### config.mk
export PLATFORM = asap7
export DESIGN_NAME = uart_tx_cfg
export DESIGN_NICKNAME = d
export VERILOG_FILES = /design/src/rtl/uart_tx_cfg.sv
export SDC_FILE = /design/constraint.sdc
export NUM_CORES = 1
export LEC_CHECK = 0
export BUFFER_PORTS_ARGS = -buffer_cell BUFx2_ASAP7_75t_R
export CAP_MARGIN = 20
export CORE_UTILIZATION = 59
export CORNER = TC
export DETAILED_ROUTE_END_ITERATION = 16
export PLACE_DENSITY = 0.81
export SYNTH_ARGS = -nofsm -noshare
export SYNTH_HDL_FRONTEND = slang
export SYNTH_SLANG_ARGS = --single-unit
### constraint.sdc
# times in ps, capacitances in fF
create_clock -name clk -period 350 [get_ports clk]
set_input_delay 35 -clock clk [delete_from_list [all_inputs] [get_ports clk]]
set_output_delay 35 -clock clk [all_outputs]
set_load 1 [all_outputs]
### src/rtl/uart_tx_cfg.sv
// Configurable UART transmitter: DATA_WIDTH data bits, LSB first, run-time
// parity (none/even/odd) and 1 or 2 stop bits. Bit timing is counted in
// i_tick pulses. A one-entry holding buffer lets frames run back to back.
// Handshake: a word is accepted on a rising clk edge where i_tx_signal and
// o_tx_ready are both high; o_tx_ready depends only on the holding buffer,
// never on i_tx_signal, and a request while o_tx_ready is low is dropped.
module uart_tx_cfg #(
    parameter int DATA_WIDTH = 8,
    parameter int OVERSAMPLE = 16,
    parameter int TICK_CNT_W = $clog2(2 * OVERSAMPLE)
) (
    input  logic                  clk,
    input  logic                  reset,
    input  logic                  i_tick,
    input  logic                  i_tx_signal,
    input  logic [DATA_WIDTH-1:0] i_data_byte,
    input  logic [1:0]            i_parity_mode,
    input  logic                  i_stop_two,
    output logic                  o_tx_ready,
    output logic                  o_tx_busy,
    output logic                  o_tx_done_bit,
    output logic                  o_tx_data,
    output logic [2:0]            o_dbg_state
);

    localparam int IDX_W = $clog2(DATA_WIDTH);
    localparam logic [TICK_CNT_W-1:0] LAST_TICK_1 = TICK_CNT_W'(OVERSAMPLE - 1);
    localparam logic [TICK_CNT_W-1:0] LAST_TICK_2 = TICK_CNT_W'(2 * OVERSAMPLE - 1);
    localparam logic [IDX_W-1:0]      LAST_BIT    = IDX_W'(DATA_WIDTH - 1);

    typedef enum logic [2:0] {
        IDLE   = 3'd0,
        START  = 3'd1,
        DATA   = 3'd2,
        PARITY = 3'd3,
        STOP   = 3'd4
    } state_t;

    state_t                  r_state, w_state_nxt;
    logic                    r_hold_valid, w_hold_valid_nxt;
    logic [DATA_WIDTH-1:0]   r_hold_data;
    logic [1:0]              r_hold_mode;
    logic                    r_hold_stop2;
    logic [DATA_WIDTH-1:0]   r_shift, w_shift_nxt;
    logic                    r_par_bit, w_par_bit_nxt;
    logic                    r_par_en, w_par_en_nxt;
    logic                    r_stop2, w_stop2_nxt;
    logic [TICK_CNT_W-1:0]   r_tick_cnt, w_tick_cnt_nxt;
    logic [IDX_W-1:0]        r_bit_idx, w_bit_idx_nxt;
    logic                    r_tx_data, w_tx_data_nxt;
    logic                    r_done, w_done_nxt;
    logic                    w_accept;
    logic                    w_load;

    assign w_accept      = i_tx_signal && !r_hold_valid;
    assign o_tx_ready    = !r_hold_valid;
    assign o_tx_busy     = (r_state != IDLE);
    assign o_tx_done_bit = r_done;
    assign o_tx_data     = r_tx_data;
    assign o_dbg_state   = r_state;

    // Holding buffer: capture word and its frame config together on accept.
    always_ff @(posedge clk or negedge reset) begin
        if (!reset) begin
            r_hold_data  <= '0;
            r_hold_mode  <= 2'b00;
            r_hold_stop2 <= 1'b0;
        end else if (w_accept) begin
            r_hold_data  <= i_data_byte;
            r_hold_mode  <= i_parity_mode;
            r_hold_stop2 <= i_stop_two;
        end
    end

    // Next-state, counters and serial output value for the frame FSM.
    always_comb begin
        w_state_nxt    = r_state;
        w_shift_nxt    = r_shift;
        w_par_bit_nxt  = r_par_bit;
        w_par_en_nxt   = r_par_en;
        w_stop2_nxt    = r_stop2;
        w_tick_cnt_nxt = r_tick_cnt;
        w_bit_idx_nxt  = r_bit_idx;
        w_done_nxt     = 1'b0;
        w_load         = 1'b0;
        w_tx_data_nxt  = 1'b1;

        case (r_state)
            IDLE: begin
                if (r_hold_valid) w_load = 1'b1;
            end
            START: begin
                if (i_tick) begin
                    if (r_tick_cnt == LAST_TICK_1) begin
                        w_tick_cnt_nxt = '0;
                        w_bit_idx_nxt  = '0;
                        w_state_nxt    = DATA;
                    end else begin
                        w_tick_cnt_nxt = r_tick_cnt + 1'b1;
                    end
                end
            end
            DATA: begin
                if (i_tick) begin
                    if (r_tick_cnt == LAST_TICK_1) begin
                        w_tick_cnt_nxt = '0;
                        w_shift_nxt    = {1'b0, r_shift[DATA_WIDTH-1:1]};
                        if (r_bit_idx == LAST_BIT) begin
                            w_state_nxt = r_par_en ? PARITY : STOP;
                        end else begin
                            w_bit_idx_nxt = r_bit_idx + 1'b1;
                        end
                    end else begin
                        w_tick_cnt_nxt = r_tick_cnt + 1'b1;
                    end
                end
            end
            PARITY: begin
                if (i_tick) begin
                    if (r_tick_cnt == LAST_TICK_1) begin
                        w_tick_cnt_nxt = '0;
                        w_state_nxt    = STOP;
                    end else begin
                        w_tick_cnt_nxt = r_tick_cnt + 1'b1;
                    end
                end
            end
            STOP: begin
                if (i_tick) begin
                    if (r_tick_cnt == (r_stop2 ? LAST_TICK_2 : LAST_TICK_1)) begin
                        w_tick_cnt_nxt = '0;
                        w_done_nxt     = 1'b1;
                        if (r_hold_valid) w_load = 1'b1;
                        else              w_state_nxt = IDLE;
                    end else begin
                        w_tick_cnt_nxt = r_tick_cnt + 1'b1;
                    end
                end
            end
            default: w_state_nxt = IDLE;
        endcase

        // Loading a buffered word starts a new frame; parity is fixed here so
        // later config changes cannot touch the frame in flight.
        if (w_load) begin
            w_state_nxt    = START;
            w_shift_nxt    = r_hold_data;
            w_par_bit_nxt  = (^r_hold_data) ^ (r_hold_mode == 2'b10);
            w_par_en_nxt   = (r_hold_mode == 2'b01) || (r_hold_mode == 2'b10);
            w_stop2_nxt    = r_hold_stop2;
            w_tick_cnt_nxt = '0;
            w_bit_idx_nxt  = '0;
        end

        w_hold_valid_nxt = w_load ? 1'b0 : (w_accept ? 1'b1 : r_hold_valid);

        case (w_state_nxt)
            START:   w_tx_data_nxt = 1'b0;
            DATA:    w_tx_data_nxt = w_shift_nxt[0];
            PARITY:  w_tx_data_nxt = w_par_bit_nxt;
            default: w_tx_data_nxt = 1'b1;
        endcase
    end

    // Frame state registers; reset aborts any frame and drives the line idle.
    always_ff @(posedge clk or negedge reset) begin
        if (!reset) begin
            r_state      <= IDLE;
            r_hold_valid <= 1'b0;
            r_shift      <= '0;
            r_par_bit    <= 1'b0;
            r_par_en     <= 1'b0;
            r_stop2      <= 1'b0;
            r_tick_cnt   <= '0;
            r_bit_idx    <= '0;
            r_tx_data    <= 1'b1;
            r_done       <= 1'b0;
        end else begin
            r_state      <= w_state_nxt;
            r_hold_valid <= w_hold_valid_nxt;
            r_shift      <= w_shift_nxt;
            r_par_bit    <= w_par_bit_nxt;
            r_par_en     <= w_par_en_nxt;
            r_stop2      <= w_stop2_nxt;
            r_tick_cnt   <= w_tick_cnt_nxt;
            r_bit_idx    <= w_bit_idx_nxt;
            r_tx_data    <= w_tx_data_nxt;
            r_done       <= w_done_nxt;
        end
    end

endmodule

* Yosys cells after proc, flatten, opt, wreduce, memory -nomap -nowiden
Cells that the tools add are included.
** Storage, ports and cells
- Word-level logic and storage cells :: 94
- Input bits :: 15
- Output and inout bits :: 7
- Flip-flop bits (word level) :: 36
** Cells by class
- Eq/ne operators :: 19
- Mux-type cells :: 42
- Reduce and logical (&&, ||, !) cells :: 16
- $add $sub $neg :: 2
- Bitwise gates (word level) :: 1
** Operators by type and width (count)
- 3-bit 2-to-1 mux :: 18
- 8-bit 2-to-1 mux :: 4
- 5-bit 2-to-1 mux :: 6
- 3-bit != test (second input constant) :: 6
- 3-bit one-hot mux with 5 select lines :: 1
- 3-bit by 2-bit == test with 1-bit output (second input constant) :: 4
- 5-bit one-hot mux with 2 select lines :: 1
- 1-bit 2-to-1 mux :: 9
- 3-bit nonzero test :: 3
- 2-bit nonzero test :: 4
- 8-bit parity :: 1
- 3-bit by 1-bit == test with 1-bit output (second input constant) :: 2
- 3-bit == test (second input constant) :: 2
- 3-bit one-hot mux with 2 select lines :: 1
- 3-bit AND reduction :: 2
- 6-bit AND reduction :: 1
- 5-bit by 1-bit adder with 5-bit output (second input constant) :: 1
- 5-bit by 4-bit == test with 1-bit output (second input constant) :: 1
- 5-bit == test :: 1
- 3-bit by 1-bit adder with 3-bit output (second input constant) :: 1
- 3-bit logical NOT :: 1
- 3-bit by 1-bit != test with 1-bit output (second input constant) :: 1
- 1-bit one-hot mux with 3 select lines :: 1
- 3-bit OR reduction :: 1
- other kinds (7) :: 7

* Longest topological paths before layout
Gate-level depths: netlist (run 1).
- Word-level depth :: 8
- Gate-level depth with buffers :: 6
- Gate-level depth less buffers :: 5

* Worst setup path before layout (run 1)
Ideal clock, no wire load.
- Path kind :: register -> register
- Start point :: register r_tick_cnt[0]
- End point :: register r_shift[1]
- Stages on the path, launching flop included :: 7
- Path slack :: 79.5 ps
- Period minus slack after synthesis :: 270.5 ps
- Arrival :: 242.6 ps
- Buffers on the path :: 1
- Cells stage by stage :: DFFASRHQNx1 INVx1 AND4x1 OAI21x1 BUFx3 OA22x2 OAI21x1
** Between the ends
- Cells in the longest elaborated chain, start to end :: 6
- Elaborated cells between the ends (all ways) :: 10
- Classes of those cells :: 2 x eq/ne; 4 x mux; 4 x reduce/logical
** RTL lines
- from (decl) :: RTL line 48 : logic [TICK_CNT_W-1:0] r_tick_cnt, w_tick_cnt_nxt;
- from (signal assigned) :: RTL line 185 : r_tick_cnt <= w_tick_cnt_nxt;
- 5-bit == test :: RTL line 130 : if (r_tick_cnt == (r_stop2 ? LAST_TICK_2 : LAST_TICK_1)) begin
- 1-bit 2-to-1 mux :: RTL line 130
- 1-bit 2-to-1 mux :: RTL line 129 : if (i_tick) begin
- 1-bit one-hot mux with 2 select lines :: RTL line 88 : case (r_state)
- 2-bit nonzero test (no line)
- 3-bit AND reduction (no line)
- to (signal assigned) :: RTL line 181 : r_shift <= w_shift_nxt;
- to (decl) :: RTL line 44 : logic [DATA_WIDTH-1:0] r_shift, w_shift_nxt;
Parallel ways exist; a longest one is shown, timed or not.
A chain may end at the register's enable or synchronous reset.

* Worst setup path in the final report (run 1)
- Start point :: register r_tick_cnt[0]
- End point :: register r_shift[7]
The elaborated chain is that of the path after synthesis.

==> results of run 1 <==
==> through the flow <==
step,hold slack (ps),util (%)
after floorplan,8.33,-
after global placement,55.8,70.1
after detailed placement,56.2,70.1
after CTS,0.313,72.8
after global routing,6.88,72.9
final,7.24,72.9
==> cells by family after synthesis <==
logic type                 Yosys count  share of synthesized area (%)
DFF                                 36                           48.4
AOI/OAI and AO/OA                   48                           18.7
and+or+nand+nor                     60                           19.4
other                                1                          0.155
xor gates and xnor gates            14                           7.96
buffers and inverters               28                           5.01
adders and majority gates            1                          0.465
==> worst max path at each step <==
stage	start	endpoint	slack, ps	cells after the start
finish	r_tick_cnt[0]	r_shift[7]	42	6
global route	r_tick_cnt[0]	r_shift[7]	31	6
CTS	r_tick_cnt[0]	r_shift[7]	40	6
detailed placement	r_tick_cnt[0]	r_shift[7]	48	6
global placement	r_tick_cnt[0]	r_shift[7]	53	6
floorplan	r_tick_cnt[0]	r_shift[1]	80	6
==> synth_stat cells <==
library cell	instances	share of area, %
OA21x2	9	3.3
OAI21x1	8	3.3
XOR2x2	3	1.7
NOR3x1	1	0.57
BUFx3	1	0.31
AOI211x1	1	0.62
MAJx2	1	0.47
BUFx2	5	1.3
AND4x1	4	1.4
OAI22x1	1	0.52
AOI22x1	1	0.52
INVx1	22	3.4
OA211x2	1	0.41
OA22x2	6	3.1
OR4x1	2	0.72
XNOR2x2	11	6.3
NOR2x1	12	3.7
TIEHIx1	1	0.16
OR2x2	2	0.62
OR3x1	6	1.9
AO32x1	2	0.83
AND3x1	11	3.4
NAND2x1	12	3.7
DFFASRHQNx1	36	48
AO21x1	17	5.3
OR5x1	1	0.41
AND5x1	1	0.41
AND2x2	8	2.5
AOI21x1	2	0.83
==> layer usage <==
layer / global-route usage [%] / part of all wire [%] / vias to the layer above
M7: 0 / 0 / -
M6: 0 / 0 / 0
M5: 1.48 / 1.4 / 0
M4: 2.89 / 11 / 10
M3: 15.1 / 51 / 92
M2: 15.8 / 37 / 1003
M1: - / - / 730
==> flip-flops by register name, summed over array words and instances, names as in the netlist <==
register,count
o_dbg_state,3
o_tx_data,1
o_tx_done_bit,1
r_bit_idx,3
r_hold_data,8
r_hold_mode,2
r_hold_stop2,1
r_hold_valid,1
r_par_bit,1
r_par_en,1
r_shift,8
r_stop2,1
r_tick_cnt,5
==> area by class of cell <==
type	instances	area share [%]
timing repair buffer	31	6.78
multi-input combinational	123	38.8
inverter	22	2.85
tie	36	4.67
tap	50	4.32
sequential	36	40.4
clock buffer	7	2.12
==> power breakdown <==
| group | internal, mW | switching [mW] | leakage [nW] |
|---|---|---|---|
| clock | 0.0337 | 0.0377 | 0.819 |
| combinational | 0.170 | 0.113 | 15.2 |
| sequential | 0.186 | 0.0531 | 6.10 |
| total | 0.390 | 0.203 | 22.2 |
==> what timing repair did <==
action	in CTS	in global routing
setup buffers	0	0
hold buffers	7	1
endpoints found under the hold margin	7	1
resized for setup	0	0
setup endpoints to repair	0	0
==> impl_results.md, run 1 <==
* M2 Wirelength at 160 um
* Synth Register Bits at 36
* Worst rel slew slack at 50.8%
* Average size of a mapped cell at 0.150 sq um
* First-pass GRT wire length at 738 um
* Crit Path Max Fanout at 16
* TritonCTS clock tree: built
* Total negative slack at 0 ps
* Area taken by multi-input logic gates at 13.1 sq um
* Slew Limit Fails at 0
* Vias at 1835
* Seq. cell area at 13.6 sq um
* Crit path DAT at 343 ps
* Die Ht at 8.92 um
* Power Dens Cells at 17600 mW/mm^2
* Drt pass-1 iters at 2
* Final Cycle Share at 88.0%
* Syn. warnings at 1
* Drt total wl at 438 um
* CTS Buf Count at 5
* Capturing point of the worst reg2reg path: r_shift[7]
* Core area at 46.3 sq um
* Leakage power at 22.2 nW
* M4 WL at 48 um
* Setup CP Type: reg2reg
* Clk Latency, worst-skew pair at 51 ps
* Layout cell share with drive strength beyond 1 at 31.0%
* Max-Cap Viols at 0
* Number of buffers and inverters on the critical path at 2
* Syn Inst Count at 188
* Outcome: finished, final reports clean
* GRT Resource Usage Total at 7.27%
* CP endpoint kind: flop
* Pre-CTS setup slack at 48.3 ps
* Unrepaired setup endpoints after global routing: no
* Placed Cells incl. Taps at 290
* Slew @ Worst Pin at 157 ps
* Fillers at 251
* Row count at 25
* Vias in the first global route at 1752
* Largest net degree at the start of global routing at 37
* CP max-delay cell: DFFASRHQNx1
* Placed Area at 32.5 sq um
* Wire length on M3 at 222 um
* Drt drc at 0
* Starting Density at 60.9%
* Final Non-Filler Cells at 305
* Design Area, Final at 33.8 sq um
* Synth cell types at 29
* Die Width at 8.92 um
* Commonest cells after routing, fill and taps aside: DFFASRHQNx1 (36), TIEHIx1 (36), BUFx2 (34), INVx1 (22), AO21x1 (17)
* Routed Antenna Nets at 0
* Detail-routed via count per cell at 6.02
* Final Critical Period at 308 ps
* GRT overflow at 0
* Boundary Pins at 22
* Clk slew on worst S/H paths at 32 ps
* Root buf cell: BUFx2
* Final Hold Vio Count at 0
* Worst Skew at 4.56 ps
* Total power at 0.593 mW
* Clock sink total at 36
* DIE AREA at 79.5 sq um
* Fmax at 3.25 GHz
* Setup Viol. Count Final at 0
* R2R setup slack at 42 ps
* Worst setup margin at 42.1 ps
* Clock buffer depth at 2
* Initial DRC Count at 55
* Worst path cell trace: INVx1, AND4x1, OAI21x1, BUFx3, NAND2x1, OA21x2
* Drt wl/cell at 1.44 um
* Post-Syn Area at 28.2 sq um
* Worst R2R Path Depth at 6
* Cell family with most CP delay: flip-flops
* Peak VDD IR at 4.36 mV
* Register area share after synthesis at 48.4%
* NumNets Final at 270
* WP data required at 385 ps
* Area Overhead vs Synth at 19.6%
* Max incr delay on CP at 80 ps
* Dpl hpwl at 326 um
* Critical R2R Launch: r_tick_cnt[0]
* Port bufs at 21
* H-tree depth at 2
* N_diodes at 0
* RePlAce Congestion at 0.541
* Hold Crit Class: in2async
* Startpoint types: flop
Power figures use the tool's default switching activity.
==> run 2, diff against run 1 <==
CTS_BUF_LIST = BUFx4_ASAP7_75t_R BUFx8_ASAP7_75t_R BUFx16f_ASAP7_75t_R   (was not set)
SLEW_MARGIN = 0   (was not set)
==> run 2 against run 1 <==
Against the previous run: sequential share of layout area decreased by 0.17 points; worst setup slack gained 2.0 ps; die area unchanged; maximum frequency grew 0.64%; critical endpoint unchanged; highest routed layer unchanged.
==> impl_results.md, run 2 (synthesis gave the netlist of run 1 again) <==
* Total negative slack at 0 ps (unchanged)
* Drt pass-1 iters at 2 (unchanged)
* RePlAce Congestion at 0.541 (unchanged)
* Drt total wl at 438 um (unchanged)
* Leakage power at 22.4 nW (was 22.2 nW)
* Max-Cap Viols at 0 (unchanged)
* Largest net degree at the start of global routing at 37 (unchanged)
* Drt drc at 0 (unchanged)
* N_diodes at 0 (unchanged)
* Peak VDD IR at 4.59 mV (was 4.36 mV)
* CP max-delay cell: DFFASRHQNx1 (unchanged)
* Crit Path Max Fanout at 16 (unchanged)
* Setup bufs post-CTS at 0 (unchanged)
* Slew @ Worst Pin at 158 ps (was 157 ps)
* Boundary Pins at 22 (unchanged)
* Unrepaired setup endpoints after global routing: no (unchanged)
* Clock buffer depth at 2 (unchanged)
* Hold WS at 5.41 ps (was 7.24 ps)
* Final Cycle Share at 87.4% (was 88.0%)
* Power Dens Cells at 17900 mW/mm^2 (was 17600 mW/mm^2)
* M2 Wirelength at 158 um (was 160 um)
* CP endpoint kind: flop (unchanged)
* Worst R2R Path Depth at 6 (unchanged)
* Initial DRC Count at 70 (was 55)
* Outcome: finished, final reports clean (unchanged)
* Max incr delay on CP at 77 ps (was 80 ps)
* Layout cell share with drive strength beyond 1 at 31.0% (unchanged)
* R2R setup slack at 44 ps (was 42 ps)
* Routed Antenna Nets at 0 (unchanged)
* Capturing point of the worst reg2reg path: r_shift[7] (unchanged)
* Critical R2R Launch: r_tick_cnt[0] (unchanged)
* Setup CP Type: reg2reg (unchanged)
* DIE AREA at 79.5 sq um (unchanged)
* Hold Crit Class: in2async (unchanged)
* Root buf cell: BUFx4 (was BUFx2)
* CTS Buf Count at 5 (unchanged)
* Crit path DAT at 344 ps (was 343 ps)
* Row count at 25 (unchanged)
* DR top layer: M5 (unchanged)
* Area Overhead vs Synth at 20.2% (was 19.6%)
* NumNets Final at 270 (unchanged)
* Port bufs at 21 (unchanged)
* Startpoint types: flop (unchanged)
* Post-CTS sizing at 0 (unchanged)
* Clk slew on worst S/H paths at 22 ps (was 32 ps)
* Vias in the first global route at 1769 (was 1752)
* Detail-routed via count per cell at 6.04 (was 6.02)
* GRT overflow at 0 (unchanged)
* TritonCTS clock tree: built (unchanged)
* Vias at 1842 (was 1835)
* Fillers at 250 (was 251)
* H-tree depth at 2 (unchanged)
* Slew Limit Fails at 0 (unchanged)
* Final Hold Vio Count at 0 (unchanged)
* Clk Latency, worst-skew pair at 54 ps (was 51 ps)
* GRT Resource Usage Total at 7.35% (was 7.27%)
* Core area at 46.3 sq um (unchanged)
* Drt wl/cell at 1.44 um (unchanged)
* Final Critical Period at 306 ps (was 308 ps)
* WP data required at 388 ps (was 385 ps)
* # hold bufs at CTS at 7 (unchanged)
* Worst Skew at 3.47 ps (was 4.56 ps)
* Setup Viol. Count Final at 0 (unchanged)
* Die Ht at 8.92 um (unchanged)
* Worst rel slew slack at 50.7% (was 50.8%)
* M4 WL at 49 um (was 48 um)
* First-pass GRT wire length at 743 um (was 738 um)
* Commonest cells after routing, fill and taps aside: DFFASRHQNx1 (36), TIEHIx1 (36), BUFx2 (29), INVx1 (22), AO21x1 (17) (was DFFASRHQNx1 (36), TIEHIx1 (36), BUFx2 (34), INVx1 (22), AO21x1 (17))
* Worst path cell trace: INVx1, AND4x1, OAI21x1, BUFx3, NAND2x1, OA21x2 (unchanged)
* Wire length on M3 at 223 um (was 222 um)
* Clock sink total at 36 (unchanged)
* Top flop regs: r_hold_data: 8 flops, r_shift: 8 flops, r_tick_cnt: 5 flops (unchanged)
* Dpl hpwl at 326 um (unchanged)
* Die Width at 8.92 um (unchanged)
* Fmax at 3.27 GHz (was 3.25 GHz)
* Starting Density at 60.9% (unchanged)
==> run 2: worst max path at each step <==
stage | cells past startpoint | slack, ps | endpoint | from
2_1_floorplan | 6 | 80 | r_shift[1] | r_tick_cnt[0]
3_3_place_gp | 6 | 53 | r_shift[7] | r_tick_cnt[0]
3_5_place_dp | 6 | 48 | r_shift[7] | r_tick_cnt[0]
4_1_cts | 6 | 43 | r_shift[7] | r_tick_cnt[0]
5_1_grt | 6 | 35 | r_shift[7] | r_tick_cnt[0]
6_report | 6 | 44 | r_shift[7] | r_tick_cnt[0]
==> run 2: power breakdown <==
group          internal (mW)  leakage (nW)  switching (mW)
logic                  0.170          15.2           0.113
registers              0.187          6.10          0.0531
clock network         0.0449          1.07          0.0379
total                  0.401          22.4           0.204
==> run 2: per-layer routing <==
layer / up-vias / GRT usage, %
M7: - / 0
M6: 0 / 0
M5: 0 / 1.81
M4: 11 / 2.89
M3: 96 / 15.2
M2: 1005 / 15.9
M1: 730 / -
==> run 2: critical path, delay by kind of cell (launching register included) <==
| family | cells | cell delay, ps |
|---|---|---|
| DFF | 1 | 77 |
| AOI/OAI and AO/OA | 2 | 68 |
| and+or+nand+nor | 2 | 62 |
| buffers and inverters | 2 | 80 |
==> run 2: stage by stage <==
step                setup WS, ps  power, mW  util [%]  cell area, sq um  cells
floorplan                   79.5      0.491         -              29.7    223
global placement            53.2      0.520      70.1              32.5    290
detailed placement          48.3      0.523      70.1              32.5    290
CTS                         43.0      0.606      73.1              33.8    304
global route                35.1      0.626      73.2              33.9    305
finish                      44.0      0.605      73.2              33.9    305
==> run 2: area by class of cell <==
cell class / instances / area (sq um) / share of cell area [%]
repair buffers: 31 / 2.29 / 6.75
well taps: 50 / 1.46 / 4.30
tie cells: 36 / 1.57 / 4.65
inverters: 22 / 0.962 / 2.84
flip-flops and latches: 36 / 13.6 / 40.3
clock buffers: 7 / 0.860 / 2.54
multi-input cells: 123 / 13.1 / 38.7
==> run 3, diff against run 2 <==
CTS_CLUSTER_DIAMETER = 30   (was not set)
GPL_TIMING_DRIVEN = 0   (was not set)
==> run 3 against run 2 <==
Against the previous run: sequential power is essentially flat; global-route usage decreased by 0.14 points; combinational power about the same; utilization grew 0.47 points; die area is the same; critical endpoint is now r_shift[2]; largest cell class unchanged.
==> impl_results.md, run 3 (synthesis gave the netlist of run 1 again) <==
* Vias in the first global route at 1743 (was 1769)
* Placed Area at 32.7 sq um (was 32.5 sq um)
* Power Dens Cells at 17700 mW/mm^2 (was 17900 mW/mm^2)
* First-pass GRT wire length at 738 um (was 743 um)
* Drt total wl at 426 um (was 438 um)
* Top flop regs: r_hold_data: 8 flops, r_shift: 8 flops, r_tick_cnt: 5 flops (unchanged)
* Design Area, Final at 34.1 sq um (was 33.9 sq um)
* Clk Latency, worst-skew pair at 55 ps (was 54 ps)
* N_diodes at 0 (unchanged)
* Commonest cells after routing, fill and taps aside: DFFASRHQNx1 (36), TIEHIx1 (36), BUFx2 (33), INVx1 (22), AO21x1 (17) (was DFFASRHQNx1 (36), TIEHIx1 (36), BUFx2 (29), INVx1 (22), AO21x1 (17))
* Setup CP Type: reg2reg (unchanged)
* NumNets Final at 273 (was 270)
* Pre-CTS setup slack at 58.8 ps (was 48.3 ps)
* Max incr delay on CP at 78 ps (was 77 ps)
* Fmax at 3.44 GHz (was 3.27 GHz)
* Clk slew on worst S/H paths at 22 ps (about the same)
* Crit Path Max Fanout at 10 (was 16)
* Clock buffer depth at 2 (unchanged)
* Slew Limit Fails at 0 (unchanged)
* Starting Density at 60.9% (unchanged)
* Row count at 25 (unchanged)
* # hold bufs at CTS at 7 (unchanged)
* RePlAce Congestion at 0.516 (was 0.541)
* Clock sink total at 36 (unchanged)
* Worst R2R Path Depth at 6 (unchanged)
* Hold Crit Class: in2async (unchanged)
* TritonCTS clock tree: built (unchanged)
* CP endpoint kind: flop (unchanged)
* Die Ht at 8.92 um (unchanged)
* Final Non-Filler Cells at 309 (was 305)
* Outcome: finished, final reports clean (unchanged)
* Total power at 0.606 mW (was 0.605 mW)
* Final Cycle Share at 83.0% (was 87.4%)
* Hold WS at 2.17 ps (was 5.41 ps)
* Number of buffers and inverters on the critical path at 2 (unchanged)
* GRT overflow at 0 (unchanged)
* Boundary Pins at 22 (unchanged)
* R2R setup slack at 60 ps (was 44 ps)
* Final Util at 73.7% (was 73.2%)
* Critical R2R Launch: r_tick_cnt[0] (unchanged)
* Worst rel slew slack at 50.8% (was 50.7%)
* Placed Cells incl. Taps at 293 (was 290)
* Startpoint types: flop (unchanged)
* M2 Wirelength at 165 um (was 158 um)
* Drt pass-1 iters at 3 (was 2)
* Vias at 1873 (was 1842)
* Most common cell on crit path: OAI21x1
* Initial DRC Count at 38 (was 70)
* Core area at 46.3 sq um (unchanged)
* Drt wl/cell at 1.38 um (was 1.44 um)
* Drt drc at 0 (unchanged)
* Routed Antenna Nets at 0 (unchanged)
* Dpl hpwl at 312 um (was 326 um)
* Peak VDD IR at 4.33 mV (was 4.59 mV)
* WP data required at 386 ps (was 388 ps)
* Final Hold Vio Count at 0 (unchanged)
* Area Overhead vs Synth at 20.9% (was 20.2%)
* Largest net degree at the start of global routing at 37 (unchanged)
* DIE AREA at 79.5 sq um (unchanged)
* Setup bufs post-CTS at 0 (unchanged)
* CP max-delay cell: DFFASRHQNx1 (unchanged)
* Worst setup margin at 59.6 ps (was 44.0 ps)
* CTS Buf Count at 5 (unchanged)
* Worst Skew at 3.21 ps (was 3.47 ps)
* GRT Resource Usage Total at 7.20% (was 7.35%)
* Post-CTS sizing at 0 (unchanged)
* Root buf cell: BUFx4 (unchanged)
* M4 WL at 35 um (was 49 um)
* Cell family with most CP delay: flip-flops (was buffers and inverters)
* Final Critical Period at 290 ps (was 306 ps)
* Port bufs at 20 (was 21)
* Leakage power at 22.7 nW (was 22.4 nW)
* Unrepaired setup endpoints after global routing: no (unchanged)
* Die Width at 8.92 um (unchanged)
* Detail-routed via count per cell at 6.06 (was 6.04)
* Setup Viol. Count Final at 0 (unchanged)
* H-tree depth at 2 (unchanged)
* Wire length on M3 at 213 um (was 223 um)
* Worst path cell trace: INVx1, AND4x1, OAI21x1, BUFx3, OA22x2, OAI21x1 (was INVx1, AND4x1, OAI21x1, BUFx3, NAND2x1, OA21x2)
* Crit path DAT at 327 ps (was 344 ps)
* Slew @ Worst Pin at 158 ps (about the same)
* Fillers at 247 (was 250)
* Capturing point of the worst reg2reg path: r_shift[2] (was r_shift[7])
* Total negative slack at 0 ps (unchanged)
* Layout cell share with drive strength beyond 1 at 32.0% (was 31.0%)
* Max-Cap Viols at 0 (unchanged)
## run 3: power breakdown
group          total, mW  internal [mW]  switching, mW
clock network     0.0821         0.0417         0.0404
logic              0.286          0.171          0.114
registers          0.238          0.187         0.0512
## run 3: how the worst max path moves through the flow
stage               slack [ps]           from          to  cells after the start
floorplan                   80  r_tick_cnt[0]  r_shift[1]                      6
global placement            59  r_tick_cnt[0]  r_shift[1]                      6
detailed placement          59  r_tick_cnt[0]  r_shift[2]                      6
CTS                         61  r_tick_cnt[0]  r_shift[2]                      6
global route                49  r_tick_cnt[0]  r_shift[1]                      6
finish                      60  r_tick_cnt[0]  r_shift[2]                      6
## run 3: cell type report
type	instances	area, sq um	share of cell area, %
repair buffers	28	2.04	5.98
flip-flops and latches	36	13.6	40.0
inverters	22	0.962	2.82
well taps	50	1.46	4.27
tie cells	36	1.57	4.62
clock inverters	1	0.0875	0.256
plain buffers	6	0.452	1.32
multi-input cells	123	13.1	38.4
clock buffers	7	0.787	2.31
## run 3: routing by layer
| metal | share of wire, % | track usage [%] |
|---|---|---|
| M3 | 50 | 14.7 |
| M5 | 2.8 | 2.58 |
| M7 | 0 | 0 |
| M4 | 8.2 | 2.47 |
| M2 | 39 | 15.5 |
| M6 | 0 | 0 |
